==> src/rtl/fifo_controller_width_conversion_if.sv <==
// fifo_controller_width_conversion_if: request/flag/address bundle between FIFO user and controller
//   write_i, read_i              user -> controller requests
//   empty_o, full_o              controller -> user occupancy flags
//   write_address_1_o/_2_o       RAM write addresses for the low/high half of a wide word
//   read_address_o               RAM address of the oldest narrow word
interface fifo_controller_width_conversion_if #(parameter int ADDR_WIDTH = 4);
   logic                  write_i;
   logic                  read_i;
   logic                  empty_o;
   logic                  full_o;
   logic [ADDR_WIDTH-1:0] write_address_1_o;
   logic [ADDR_WIDTH-1:0] write_address_2_o;
   logic [ADDR_WIDTH-1:0] read_address_o;
   modport master (
      output write_i, read_i,
      input  empty_o, full_o, write_address_1_o, write_address_2_o, read_address_o
   );
   modport slave (
      input  write_i, read_i,
      output empty_o, full_o, write_address_1_o, write_address_2_o, read_address_o
   );
endinterface

==> src/rtl/fifo_controller_width_conversion.sv <==
// fifo_controller_width_conversion: pointer/flag controller for a FIFO with a 2x-wide write port
//   clk_i    rising-edge clock
//   reset_i  asynchronous active-low reset
//   bus      slave side of the request/flag/address bundle
module fifo_controller_width_conversion #(
   parameter int ADDR_WIDTH = 4
) (
   input logic                              clk_i,
   input logic                              reset_i,
   fifo_controller_width_conversion_if.slave bus
);
   localparam int DEPTH = 2 ** ADDR_WIDTH;
   logic [ADDR_WIDTH-1:0] wptr_q, wptr_d, rptr_q, rptr_d;
   logic [ADDR_WIDTH:0]   count_q, count_d;
   logic                  wr_ok, rd_ok;
   // a single free slot cannot hold a wide word, so DEPTH-1 already counts as full
   assign bus.full_o            = count_q > (ADDR_WIDTH+1)'(DEPTH - 2);
   assign bus.empty_o           = count_q == '0;
   assign bus.write_address_1_o = wptr_q;
   assign bus.write_address_2_o = wptr_q + ADDR_WIDTH'(1);
   assign bus.read_address_o    = rptr_q;
   always_comb begin
      wr_ok   = bus.write_i & ~bus.full_o;
      rd_ok   = bus.read_i & ~bus.empty_o;
      wptr_d  = wr_ok ? wptr_q + ADDR_WIDTH'(2) : wptr_q;
      rptr_d  = rd_ok ? rptr_q + ADDR_WIDTH'(1) : rptr_q;
      count_d = count_q + (wr_ok ? (ADDR_WIDTH+1)'(2) : '0) - (rd_ok ? (ADDR_WIDTH+1)'(1) : '0);
   end
   always_ff @(posedge clk_i or negedge reset_i) begin
      if (!reset_i) begin
         wptr_q  <= '0;
         rptr_q  <= '0;
         count_q <= '0;
      end else begin
         wptr_q  <= wptr_d;
         rptr_q  <= rptr_d;
         count_q <= count_d;
      end
   end
endmodule

==> src/flat_wrapper.sv <==
// flat-port wrapper written by rule: the top's interface ports become plain ports
module fifo_controller_width_conversion_flat 
#(
   parameter int ADDR_WIDTH = 4
)
  (clk_i, reset_i, bus_write_i, bus_read_i, bus_empty_o, bus_full_o, bus_write_address_1_o, bus_write_address_2_o, bus_read_address_o);
  fifo_controller_width_conversion_if #(.ADDR_WIDTH(ADDR_WIDTH)) bus_i ();
  input logic clk_i;
  input logic reset_i;
  input wire logic [$bits(bus_i.write_i)-1:0] bus_write_i;
  input wire logic [$bits(bus_i.read_i)-1:0] bus_read_i;
  output wire logic [$bits(bus_i.empty_o)-1:0] bus_empty_o;
  output wire logic [$bits(bus_i.full_o)-1:0] bus_full_o;
  output wire logic [$bits(bus_i.write_address_1_o)-1:0] bus_write_address_1_o;
  output wire logic [$bits(bus_i.write_address_2_o)-1:0] bus_write_address_2_o;
  output wire logic [$bits(bus_i.read_address_o)-1:0] bus_read_address_o;
  assign bus_i.write_i = bus_write_i;
  assign bus_i.read_i = bus_read_i;
  assign bus_empty_o = bus_i.empty_o;
  assign bus_full_o = bus_i.full_o;
  assign bus_write_address_1_o = bus_i.write_address_1_o;
  assign bus_write_address_2_o = bus_i.write_address_2_o;
  assign bus_read_address_o = bus_i.read_address_o;
  fifo_controller_width_conversion #(.ADDR_WIDTH(ADDR_WIDTH)) u_core (.clk_i(clk_i), .reset_i(reset_i), .bus(bus_i));
endmodule
==> config.mk <==
export PLATFORM = asap7
export DESIGN_NAME = fifo_controller_width_conversion_flat
export DESIGN_NICKNAME = d
export VERILOG_FILES = /design/src/rtl/fifo_controller_width_conversion_if.sv /design/src/rtl/fifo_controller_width_conversion.sv /design/src/flat_wrapper.sv
export SDC_FILE = /design/constraint.sdc
export NUM_CORES = 1
export LEC_CHECK = 0
export BUFFER_PORTS_ARGS = -buffer_cell BUFx2_ASAP7_75t_R
export CAP_MARGIN = 20
export CORE_ASPECT_RATIO = 0.75
export CORE_MARGIN = 1
export CORE_UTILIZATION = 40
export CORNER = WC
export CTS_BUF_LIST = BUFx4_ASAP7_75t_R
export DETAILED_ROUTE_END_ITERATION = 10
export HOLD_SLACK_MARGIN = 5.0
export PLACE_DENSITY = 0.63
export SLEW_MARGIN = 20
export SYNTH_ARGS = -nofsm -noshare
export SYNTH_HDL_FRONTEND = slang
export SYNTH_SLANG_ARGS = --single-unit
==> constraint.sdc <==
# times in ps, capacitances in fF
create_clock -name clk_i -period 635 [get_ports clk_i]
set_input_delay 95.25 -clock clk_i [delete_from_list [all_inputs] [get_ports clk_i]]
set_output_delay 95.25 -clock clk_i [all_outputs]
set_load 2 [all_outputs]
==> impl_metrics.yaml, run 1 <==
logic_synthesis:
  synth.cell_area_sq_um: 9.97
  synth-seq-cells: 12
  yosysUniqueCellTypes: 25
  count_of_synthesis_stage_warnings_from_yosys: 1
  postSynthAreaPerCell_sq_um: 0.158
  synth_seq_area_share_pct: 45.6
  postSynthCellCount: 63
timing:
  layout_worst_path_cycle_share_pct: 72.5
  unrepaired_setup_endpoints_after_global_routing: "false"
  clock-skew-final_ps: 2.29
  worstMarginPinSlew_ps: 125
  max_freq_ghz: 2.17
  setup_total_negative_slack_ps: 0
  slew_headroom_pct: 60.9
  hold_viol_final: 0
  finalSetupViolCount: 0
  fin_crit_ps: 460
  slew_viol_final: 0
route:
  drc_errors: 0
  drt-m2-wl_microns: 52
  num_vias: 581
  wl_m4_microns: 13
  drt-pass1-iter-count: 2
  route.antenna.remaining_nets: 0
  avgViaCountPerCell: 4.97
  m3_wl_post_dr_microns: 67
  routed_wire_length_per_instance_microns: 1.23
  detail_route.iter0.violations: 13
  route.final.wire_length_microns: 144
floorplanning:
  die_footprint_sq_um: 49.1
  placementRows: 15
  die_height_microns: 6.32
  die_w_microns: 7.77
  design.portCount: 18
  core_region_area_sq_um: 23.2
  floorplan.initialDensity_pct: 43.0
global_route:
  track_usage_pct: 4.01
  first_global_vias: 573
  grt_start_max_net_pins: 13
  globalRoute.totalOverflow: 0
  grt_pass1_wl_microns: 238
setup_path:
  setup.worst_path.start_class: "flip-flop"
  worst_setup_path_end_kind: "flip-flop"
  setup.reg_to_reg.worst_slack_ps: 175
  depth_of_the_worst_register_to_register_path: 6
  arrival_ps: 500
  r2r-end: "u_core.count_q[3]"
  critPathRequiredTime_ps: 675
  timing_worst_setup_path_type: "flip-flop to flip-flop"
  worstPathMaxFanout: 7
  timing.rr.start: "u_core.count_q[1]"
finish:
  fin_nets: 94
  area.growth.synth_to_final_pct: 22.9
  final_layout_size_suffix_gt1_share_pct: 40.2
  num_antenna_cells: 0
  fillerInstances: 129
clock_network:
  tritoncts_num_sinks: 12
  cts_max_level: 1
  cts_setup_buffers: 0
  cts_hold_buffers: 0
  cts_root_buffer: "BUFx4"
  cts.reportedPaths.clkPinSlew_ps: 23
  post_cts_resize_count: 0
  cts_made_buffers: 3
  worst_skew_pair.late_latency_ps: 68
  clock_tree.buffer_depth: 2
  tritoncts: "done"
power_and_ir_drop:
  leakagePower_nw: 102
  design_power_total_mw: 0.0929
  peakVddDrop_mv: 3.01
  pwr_density_cell_nw_per_um2: 7570
place:
  hpwlAfterDp_microns: 117
  port-buffer-count: 15
  place_congestion: 0.466
min_path:
  hold_path_class: "primary input to asynchronous set/reset pin"
outcome:
  run_status: "complete, no violations"
flow_run:
  number_of_max_cap_violations: 0
-- logic make-up (layout without fill, tap and decap cells) --
| logic type | Yosys count | after routing | share of synthesized area, % |
|---|---|---|---|
| simple gates | 18 | 18 | 21.1 |
| compound gates | 6 | 6 | 6.43 |
| flops | 12 | 12 | 45.6 |
| fa+ha+maj | 1 | 1 | 2.05 |
| buf+inv | 15 | 27 | 9.06 |
| other cells | 2 | 14 | 0.877 |
| xor+xnor | 9 | 9 | 14.9 |
-- cell usage after synthesis (all sizes together) --
cell       instances  area share (%)
NOR2               2             1.8
AND2               3             2.6
BUF                6             5.1
FA                 1             2.0
XNOR2              7              12
AND4               1             1.2
OR2                2             1.8
TIELO              1            0.44
INV                9             3.9
OR4                2             2.2
TIEHI              1            0.44
OR5                1             1.3
AND5               1             2.9
OAI21              3             3.5
NAND2              3             2.6
OR3                2             1.8
NAND3              1             2.9
DFFASRHQN         12              46
OA211              1             1.2
XOR2               2             3.4
AO21               2             1.8
-- worst max-delay path, cell delays in order, from the launching register on --
cell and delay, ps:
DFFASRHQNx1 128, OR4x2 91, NAND3x2 45, XOR2x1 51, OR2x2 41, FAx1 26, XNOR2x2 49
-- metal layers --
metal  part of all wire [%]  track usage, %  vias up
M7                        0               0        -
M6                        0               0        0
M5                      6.3            2.16        0
M4                      9.0            2.85       13
M3                       47            7.27       27
M2                       36            7.69      321
M1                        -               -      220
-- registers in the layout (all words and copies together), names as in the netlist --
name	flops
u_core.count_q	5
u_core.bus.write_address_1_o	3
u_core.bus.read_address_o	4
-- cells in the final DEF, fill, tap and decap left out, drive strengths merged, types with 2 or more instances in the layout --
cell type and n:
XOR2 2, BUF 18, AND2 3, OAI21 3
AO21 2, XNOR2 7, DFFASRHQN 12, NOR2 2
OR4 2, INV 9, OR3 2, OR2 2
TIEHI 13, NAND2 3
-- layout make-up --
cell class	count	area (sq um)	area share, %
sequential	12	4.55	37.1
timing repair buffer	15	1.09	8.92
multi-input combinational	34	4.43	36.1
clock buffer	3	0.306	2.50
tap	30	0.875	7.13
tie	14	0.612	4.99
inverter	9	0.394	3.21
-- how the worst max path moves through the flow --
stage,startpoint,endpoint,slack [ps],cells after the start
floorplan,u_core.count_q[1],u_core.count_q[3],192,6
global placement,u_core.count_q[1],u_core.count_q[3],180,6
detailed placement,u_core.count_q[1],u_core.count_q[3],177,6
CTS,u_core.count_q[1],u_core.count_q[3],173,6
global route,u_core.count_q[1],u_core.count_q[3],163,6
finish,u_core.count_q[1],u_core.count_q[3],175,6
-- through the flow --
step                hold slack, ps  utilization (%)  area [sq um]  cells  setup WS [ps]
detailed placement            87.0             51.6          12.0    114            177
global placement              85.7             51.6          12.0    114            180
finish                        29.8             52.9          12.3    117            175
CTS                           30.0             52.9          12.3    117            173
floorplan                     67.0                -          10.5     75            192
global route                  29.3             52.9          12.3    117            163
-- power by group --
part	total (mW)	switching, mW	internal [mW]	leakage, nW
sequential	0.0380	0.00912	0.0289	30.4
clock	0.0118	0.00517	0.00663	4.95
combinational	0.0430	0.0188	0.0241	66.4
Note: power is estimated with default switching activity, not from simulation.
==> run 2: changes to the inputs <==
==> constraint.sdc (replaced) <==
# times in ps, capacitances in fF
create_clock -name clk_i -period 440 [get_ports clk_i]
set_input_delay 66 -clock clk_i [delete_from_list [all_inputs] [get_ports clk_i]]
set_output_delay 66 -clock clk_i [all_outputs]
set_load 2 [all_outputs]
==> run 2 against run 1 <==
  * First-iteration DRC count rose by 100%
  * Largest power group unchanged
  * Total power increased by 51%
  * Cell area grew 4.0%
  * Critical endpoint unchanged
==> impl_metrics.yaml, run 2 (synthesis gave the netlist of run 1 again) <==
floorplanning:
  design.portCount: 18
  placementRows: 15
  die_height_microns: 6.32
  core_region_area_sq_um: 23.2
  floorplan.initialDensity_pct: 43.0
  die_w_microns: 7.77
  die_footprint_sq_um: 49.1
global_route:
  track_usage_pct: 4.30
  globalRoute.totalOverflow: 0
  grt_pass1_wl_microns: 265
  first_global_vias: 596
  grt_start_max_net_pins: 13
clock_network:
  cts_setup_buffers: 0
  cts_root_buffer: "BUFx4"
  clock_tree.buffer_depth: 2
  tritoncts_num_sinks: 12
  cts.reportedPaths.clkPinSlew_ps: 26
  tritoncts: "done"
  worst_skew_pair.late_latency_ps: 69
  post_cts_resize_count: 0
  cts_max_level: 1
  cts_made_buffers: 3
timing:
  slew_headroom_pct: 60.7
  slew_viol_final: 0
  layout_worst_path_cycle_share_pct: 92.4
  fin_crit_ps: 406
  finalHoldWorstSlack_ps: 13.6
  clock-skew-final_ps: 2.38
  finalSetupViolCount: 0
  unrepaired_setup_endpoints_after_global_routing: "false"
  setup_total_negative_slack_ps: 0
  max_freq_ghz: 2.46
  hold_viol_final: 0
  worstMarginPinSlew_ps: 126
route:
  drc_errors: 0
  m3_wl_post_dr_microns: 67
  num_vias: 612
  routed_wire_length_per_instance_microns: 1.23
  avgViaCountPerCell: 4.94
  drt-pass1-iter-count: 4
  drt-m2-wl_microns: 60
  route.antenna.remaining_nets: 0
  wl_m4_microns: 14
  detail_route.iter0.violations: 26
  route.final.wire_length_microns: 153
finish:
  area.growth.synth_to_final_pct: 27.9
  final_layout_size_suffix_gt1_share_pct: 44.7
  largest_register_ff_count: 5
  fillerInstances: 135
  fin_nets: 100
  num_antenna_cells: 0
  highest_count_cells_in_the_layout_ignoring_fill_and_taps: "BUFx2 (21), TIEHIx1 (13), DFFASRHQNx1 (12), INVx1 (9), XNOR2x2 (5)"
  mostFrequentLayoutCell: "BUFx2"
  regMostFlops: "u_core.count_q"
  finalCoreUtilization_pct: 55.0
place:
  hpwlAfterDp_microns: 119
  port-buffer-count: 15
  place_congestion: 0.463
setup_path:
  critical_path.slowest_cell: "DFFASRHQNx1"
  critPathMaxStageDelay_ps: 97
  worstPathMaxFanout: 5
  timing_worst_setup_path_type: "flip-flop to flip-flop"
  worstPathBufferInverterCount: 1
  family_with_the_most_delay_on_the_worst_path: "simple AND/OR/NAND/NOR gates"
  critPathRequiredTime_ps: 484
  crit_path_cell_trace: "OR4x2 > NAND3x2 > BUFx2 > AND2x2 > FAx1 > XNOR2x2"
  worst_setup_path_end_kind: "flip-flop"
  setup.worst_path.start_class: "flip-flop"
  arrival_ps: 450
power_and_ir_drop:
  peakVddDrop_mv: 3.32
  leakagePower_nw: 109
  pwr_density_cell_nw_per_um2: 11000
outcome:
  run_status: "complete, no violations"
min_path:
  hold_path_class: "primary input to flip-flop"
flow_run:
  number_of_max_cap_violations: 0
-- run 2: final timing paths --
path	start	to	slack, ps	cells after the start
worst max-delay path	u_core.count_q[0]	u_core.count_q[3]	34	6
worst min-delay path	bus_read_i	u_core.count_q[0]	14	2
worst max register to register	u_core.count_q[0]	u_core.count_q[3]	34	6
worst min register to register	u_core.bus.read_address_o[3]	u_core.bus.read_address_o[3]	85	1
max in group asynchronous	reset_i	u_core.bus.write_address_1_o[2]	394	2
min in group asynchronous	reset_i	u_core.count_q[0]	21	2
-- run 2: cell type report --
type / count / area, sq um / share of cell area, %
inverters: 9 / 0.394 / 3.09
clock buffers: 3 / 0.306 / 2.40
repair buffers: 21 / 1.53 / 12.0
tie cells: 14 / 0.612 / 4.80
clock inverters: 1 / 0.0583 / 0.457
well taps: 30 / 0.875 / 6.86
flip-flops and latches: 12 / 4.55 / 35.7
multi-input cells: 34 / 4.43 / 34.7
-- run 2: timing repair --
| item | in CTS | in global routing |
|---|---|---|
| endpoints found under the setup margin | 0 | 0 |
| hold endpoints to repair | 12 | 0 |
| hold buffers | 1 | 0 |
-- run 2: layer usage --
metal,vias up,part of all wire (%),global-route usage [%]
M1,234,-,-
M2,329,39,9.61
M3,37,44,7.27
M4,12,9.2,1.81
M5,0,7.2,2.77
M6,0,0,0
M7,-,0,0
-- run 2: through the flow --
stage / total power, mW / setup slack [ps] / instances / cell area [sq um]
global placement: 0.122 / 33.2 / 119 / 12.3
CTS: 0.142 / 31.4 / 124 / 12.8
floorplan: 0.106 / -0.244 / 75 / 10.5
finish: 0.140 / 33.5 / 124 / 12.8
global route: 0.146 / 22.2 / 124 / 12.8
detailed placement: 0.122 / 32.1 / 119 / 12.3
-- run 2: report_power, final --
group	switching [mW]	internal, mW	total (mW)
combinational	0.0340	0.0380	0.0720
clock	0.00874	0.0100	0.0188
sequential	0.00768	0.0416	0.0493
==> run 3: changes to the inputs <==
--- a/config.mk
+++ b/config.mk
@@ -6,16 +6,15 @@
 export NUM_CORES = 1
 export LEC_CHECK = 0
 export BUFFER_PORTS_ARGS = -buffer_cell BUFx2_ASAP7_75t_R
-export CAP_MARGIN = 20
 export CORE_ASPECT_RATIO = 0.75
 export CORE_MARGIN = 1
 export CORE_UTILIZATION = 40
 export CORNER = WC
-export CTS_BUF_LIST = BUFx4_ASAP7_75t_R
+export CTS_BUF_LIST = BUFx2_ASAP7_75t_R
 export DETAILED_ROUTE_END_ITERATION = 10
 export HOLD_SLACK_MARGIN = 5.0
 export PLACE_DENSITY = 0.63
-export SLEW_MARGIN = 20
+export SLEW_MARGIN = 15
 export SYNTH_ARGS = -nofsm -noshare
 export SYNTH_HDL_FRONTEND = slang
 export SYNTH_SLANG_ARGS = --single-unit
==> run 3 against run 2 <==
  * Clock-buffer cell count did not move
  * Total power fell by 3.1%
  * Clock power fell by 22%
  * Final cell count did not move
  * Global-route usage barely moved
  * Sequential power barely moved
==> impl_metrics.yaml, run 3 (synthesis gave the netlist of run 1 again) <==
timing:
  max_freq_ghz: 2.45
  slew_headroom_pct: 61.3
  setup_total_negative_slack_ps: 0
  fin_crit_ps: 408
  layout_worst_path_cycle_share_pct: 92.7
  slew_viol_final: 0
  unrepaired_setup_endpoints_after_global_routing: "false"
  worstMarginPinSlew_ps: 124
  finalSetupViolCount: 0
  hold_viol_final: 0
  final_critical_path_setup_slack_ps: 32.1
  clock-skew-final_ps: 3.93
route:
  route.antenna.remaining_nets: 0
  drt-pass1-iter-count: 2
  num_vias: 630
  route.final.wire_length_microns: 152
  m3_wl_post_dr_microns: 64
  detail_route.iter0.violations: 29
  avgViaCountPerCell: 5.08
  drt-m2-wl_microns: 57
  wl_m4_microns: 16
  drc_errors: 0
  routed_wire_length_per_instance_microns: 1.23
clock_network:
  clock_tree.buffer_depth: 2
  tritoncts: "done"
  post_cts_resize_count: 0
  cts_setup_buffers: 0
  cts.reportedPaths.clkPinSlew_ps: 37
  cts_max_level: 1
  cts_root_buffer: "BUFx2"
  cts_made_buffers: 3
  worst_skew_pair.late_latency_ps: 61
  tritoncts_num_sinks: 12
finish:
  largest_register_ff_count: 5
  fillerInstances: 137
  area.growth.synth_to_final_pct: 27.0
  final_layout_size_suffix_gt1_share_pct: 44.7
  mostFrequentLayoutCell: "BUFx2"
  finalCoreUtilization_pct: 54.7
  regMostFlops: "u_core.count_q"
  highest_count_cells_in_the_layout_ignoring_fill_and_taps: "BUFx2 (24), TIEHIx1 (13), DFFASRHQNx1 (12), INVx1 (9), XNOR2x2 (5)"
  fin_nets: 100
  num_antenna_cells: 0
outcome:
  run_status: "complete, no violations"
min_path:
  hold_path_class: "primary input to flip-flop"
power_and_ir_drop:
  peakVddDrop_mv: 3.35
  leakagePower_nw: 106
  design_power_total_mw: 0.136
  pwr_density_cell_nw_per_um2: 10700
place:
  port-buffer-count: 15
  place_congestion: 0.463
  hpwlAfterDp_microns: 119
  post-place-ws_ps: 32.1
floorplanning:
  design.portCount: 18
  die_w_microns: 7.77
  core_region_area_sq_um: 23.2
  die_height_microns: 6.32
  die_footprint_sq_um: 49.1
  placementRows: 15
  floorplan.initialDensity_pct: 43.0
setup_path:
  setup.worst_path.start_class: "flip-flop"
  critPathMaxStageDelay_ps: 101
  timing_worst_setup_path_type: "flip-flop to flip-flop"
  crit_path_cell_trace: "OR4x2 > NAND3x2 > BUFx2 > AND2x2 > FAx1 > XNOR2x2"
  critical_path.slowest_cell: "DFFASRHQNx1"
  worstPathMaxFanout: 5
  arrival_ps: 446
  family_with_the_most_delay_on_the_worst_path: "simple AND/OR/NAND/NOR gates"
  worstPathBufferInverterCount: 1
  worst_setup_path_end_kind: "flip-flop"
  critPathRequiredTime_ps: 478
global_route:
  track_usage_pct: 4.33
  grt_start_max_net_pins: 13
  first_global_vias: 591
  grt_pass1_wl_microns: 261
  globalRoute.totalOverflow: 0
flow_run:
  number_of_max_cap_violations: 0
-- run 3: path summary, 6_finish.rpt --
| path | from | end | slack (ps) | cells after the start |
|---|---|---|---|---|
| min in group asynchronous | reset_i | u_core.count_q[0] | 26 | 2 |
| max in group asynchronous | reset_i | u_core.bus.write_address_1_o[2] | 387 | 2 |
| max reg2reg | u_core.count_q[0] | u_core.count_q[3] | 32 | 6 |
| max | u_core.count_q[0] | u_core.count_q[3] | 32 | 6 |
| min | bus_read_i | u_core.count_q[0] | 18 | 2 |
| min reg2reg | u_core.bus.read_address_o[3] | u_core.bus.read_address_o[3] | 85 | 1 |
-- run 3: report_power, final --
part	switching, mW	internal [mW]	total (mW)	leakage [nW]
Clock	0.00882	0.00592	0.0147	3.54
Combinational	0.0339	0.0380	0.0719	72.5
Sequential	0.00767	0.0415	0.0492	30.4
-- run 3: area by class of cell --
cell class	count	area, sq um	area share, %
Clock buffer	3	0.219	1.73
Clock inverter	1	0.0583	0.460
Inverter	9	0.394	3.11
Multi-Input combinational cell	34	4.43	35.0
Sequential cell	12	4.55	35.9
Tap cell	30	0.875	6.90
Tie cell	14	0.612	4.83
Timing Repair Buffer	21	1.53	12.1
-- run 3: what timing repair did --
action | CTS | global route
hold buffers | 1 | 0
setup endpoints to repair | 0 | 0
hold endpoints to repair | 12 | 0
-- run 3: per-layer routing --
metal	track usage [%]	share of wire, %	vias to the layer above
M5	3.55	8.6	0
M1	-	-	235
M3	6.82	42	47
M2	9.61	38	333
M7	0	0	-
M6	0	0	0
M4	1.81	11	15
-- run 3: per-stage QoR --
stage,hold slack (ps),cell area [sq um],cells
after global placement,79.1,12.3,119
after detailed placement,80.3,12.3,119
final,18.2,12.7,124
after CTS,17.6,12.7,124
after global routing,18.0,12.7,124
after floorplan,37.8,10.5,75
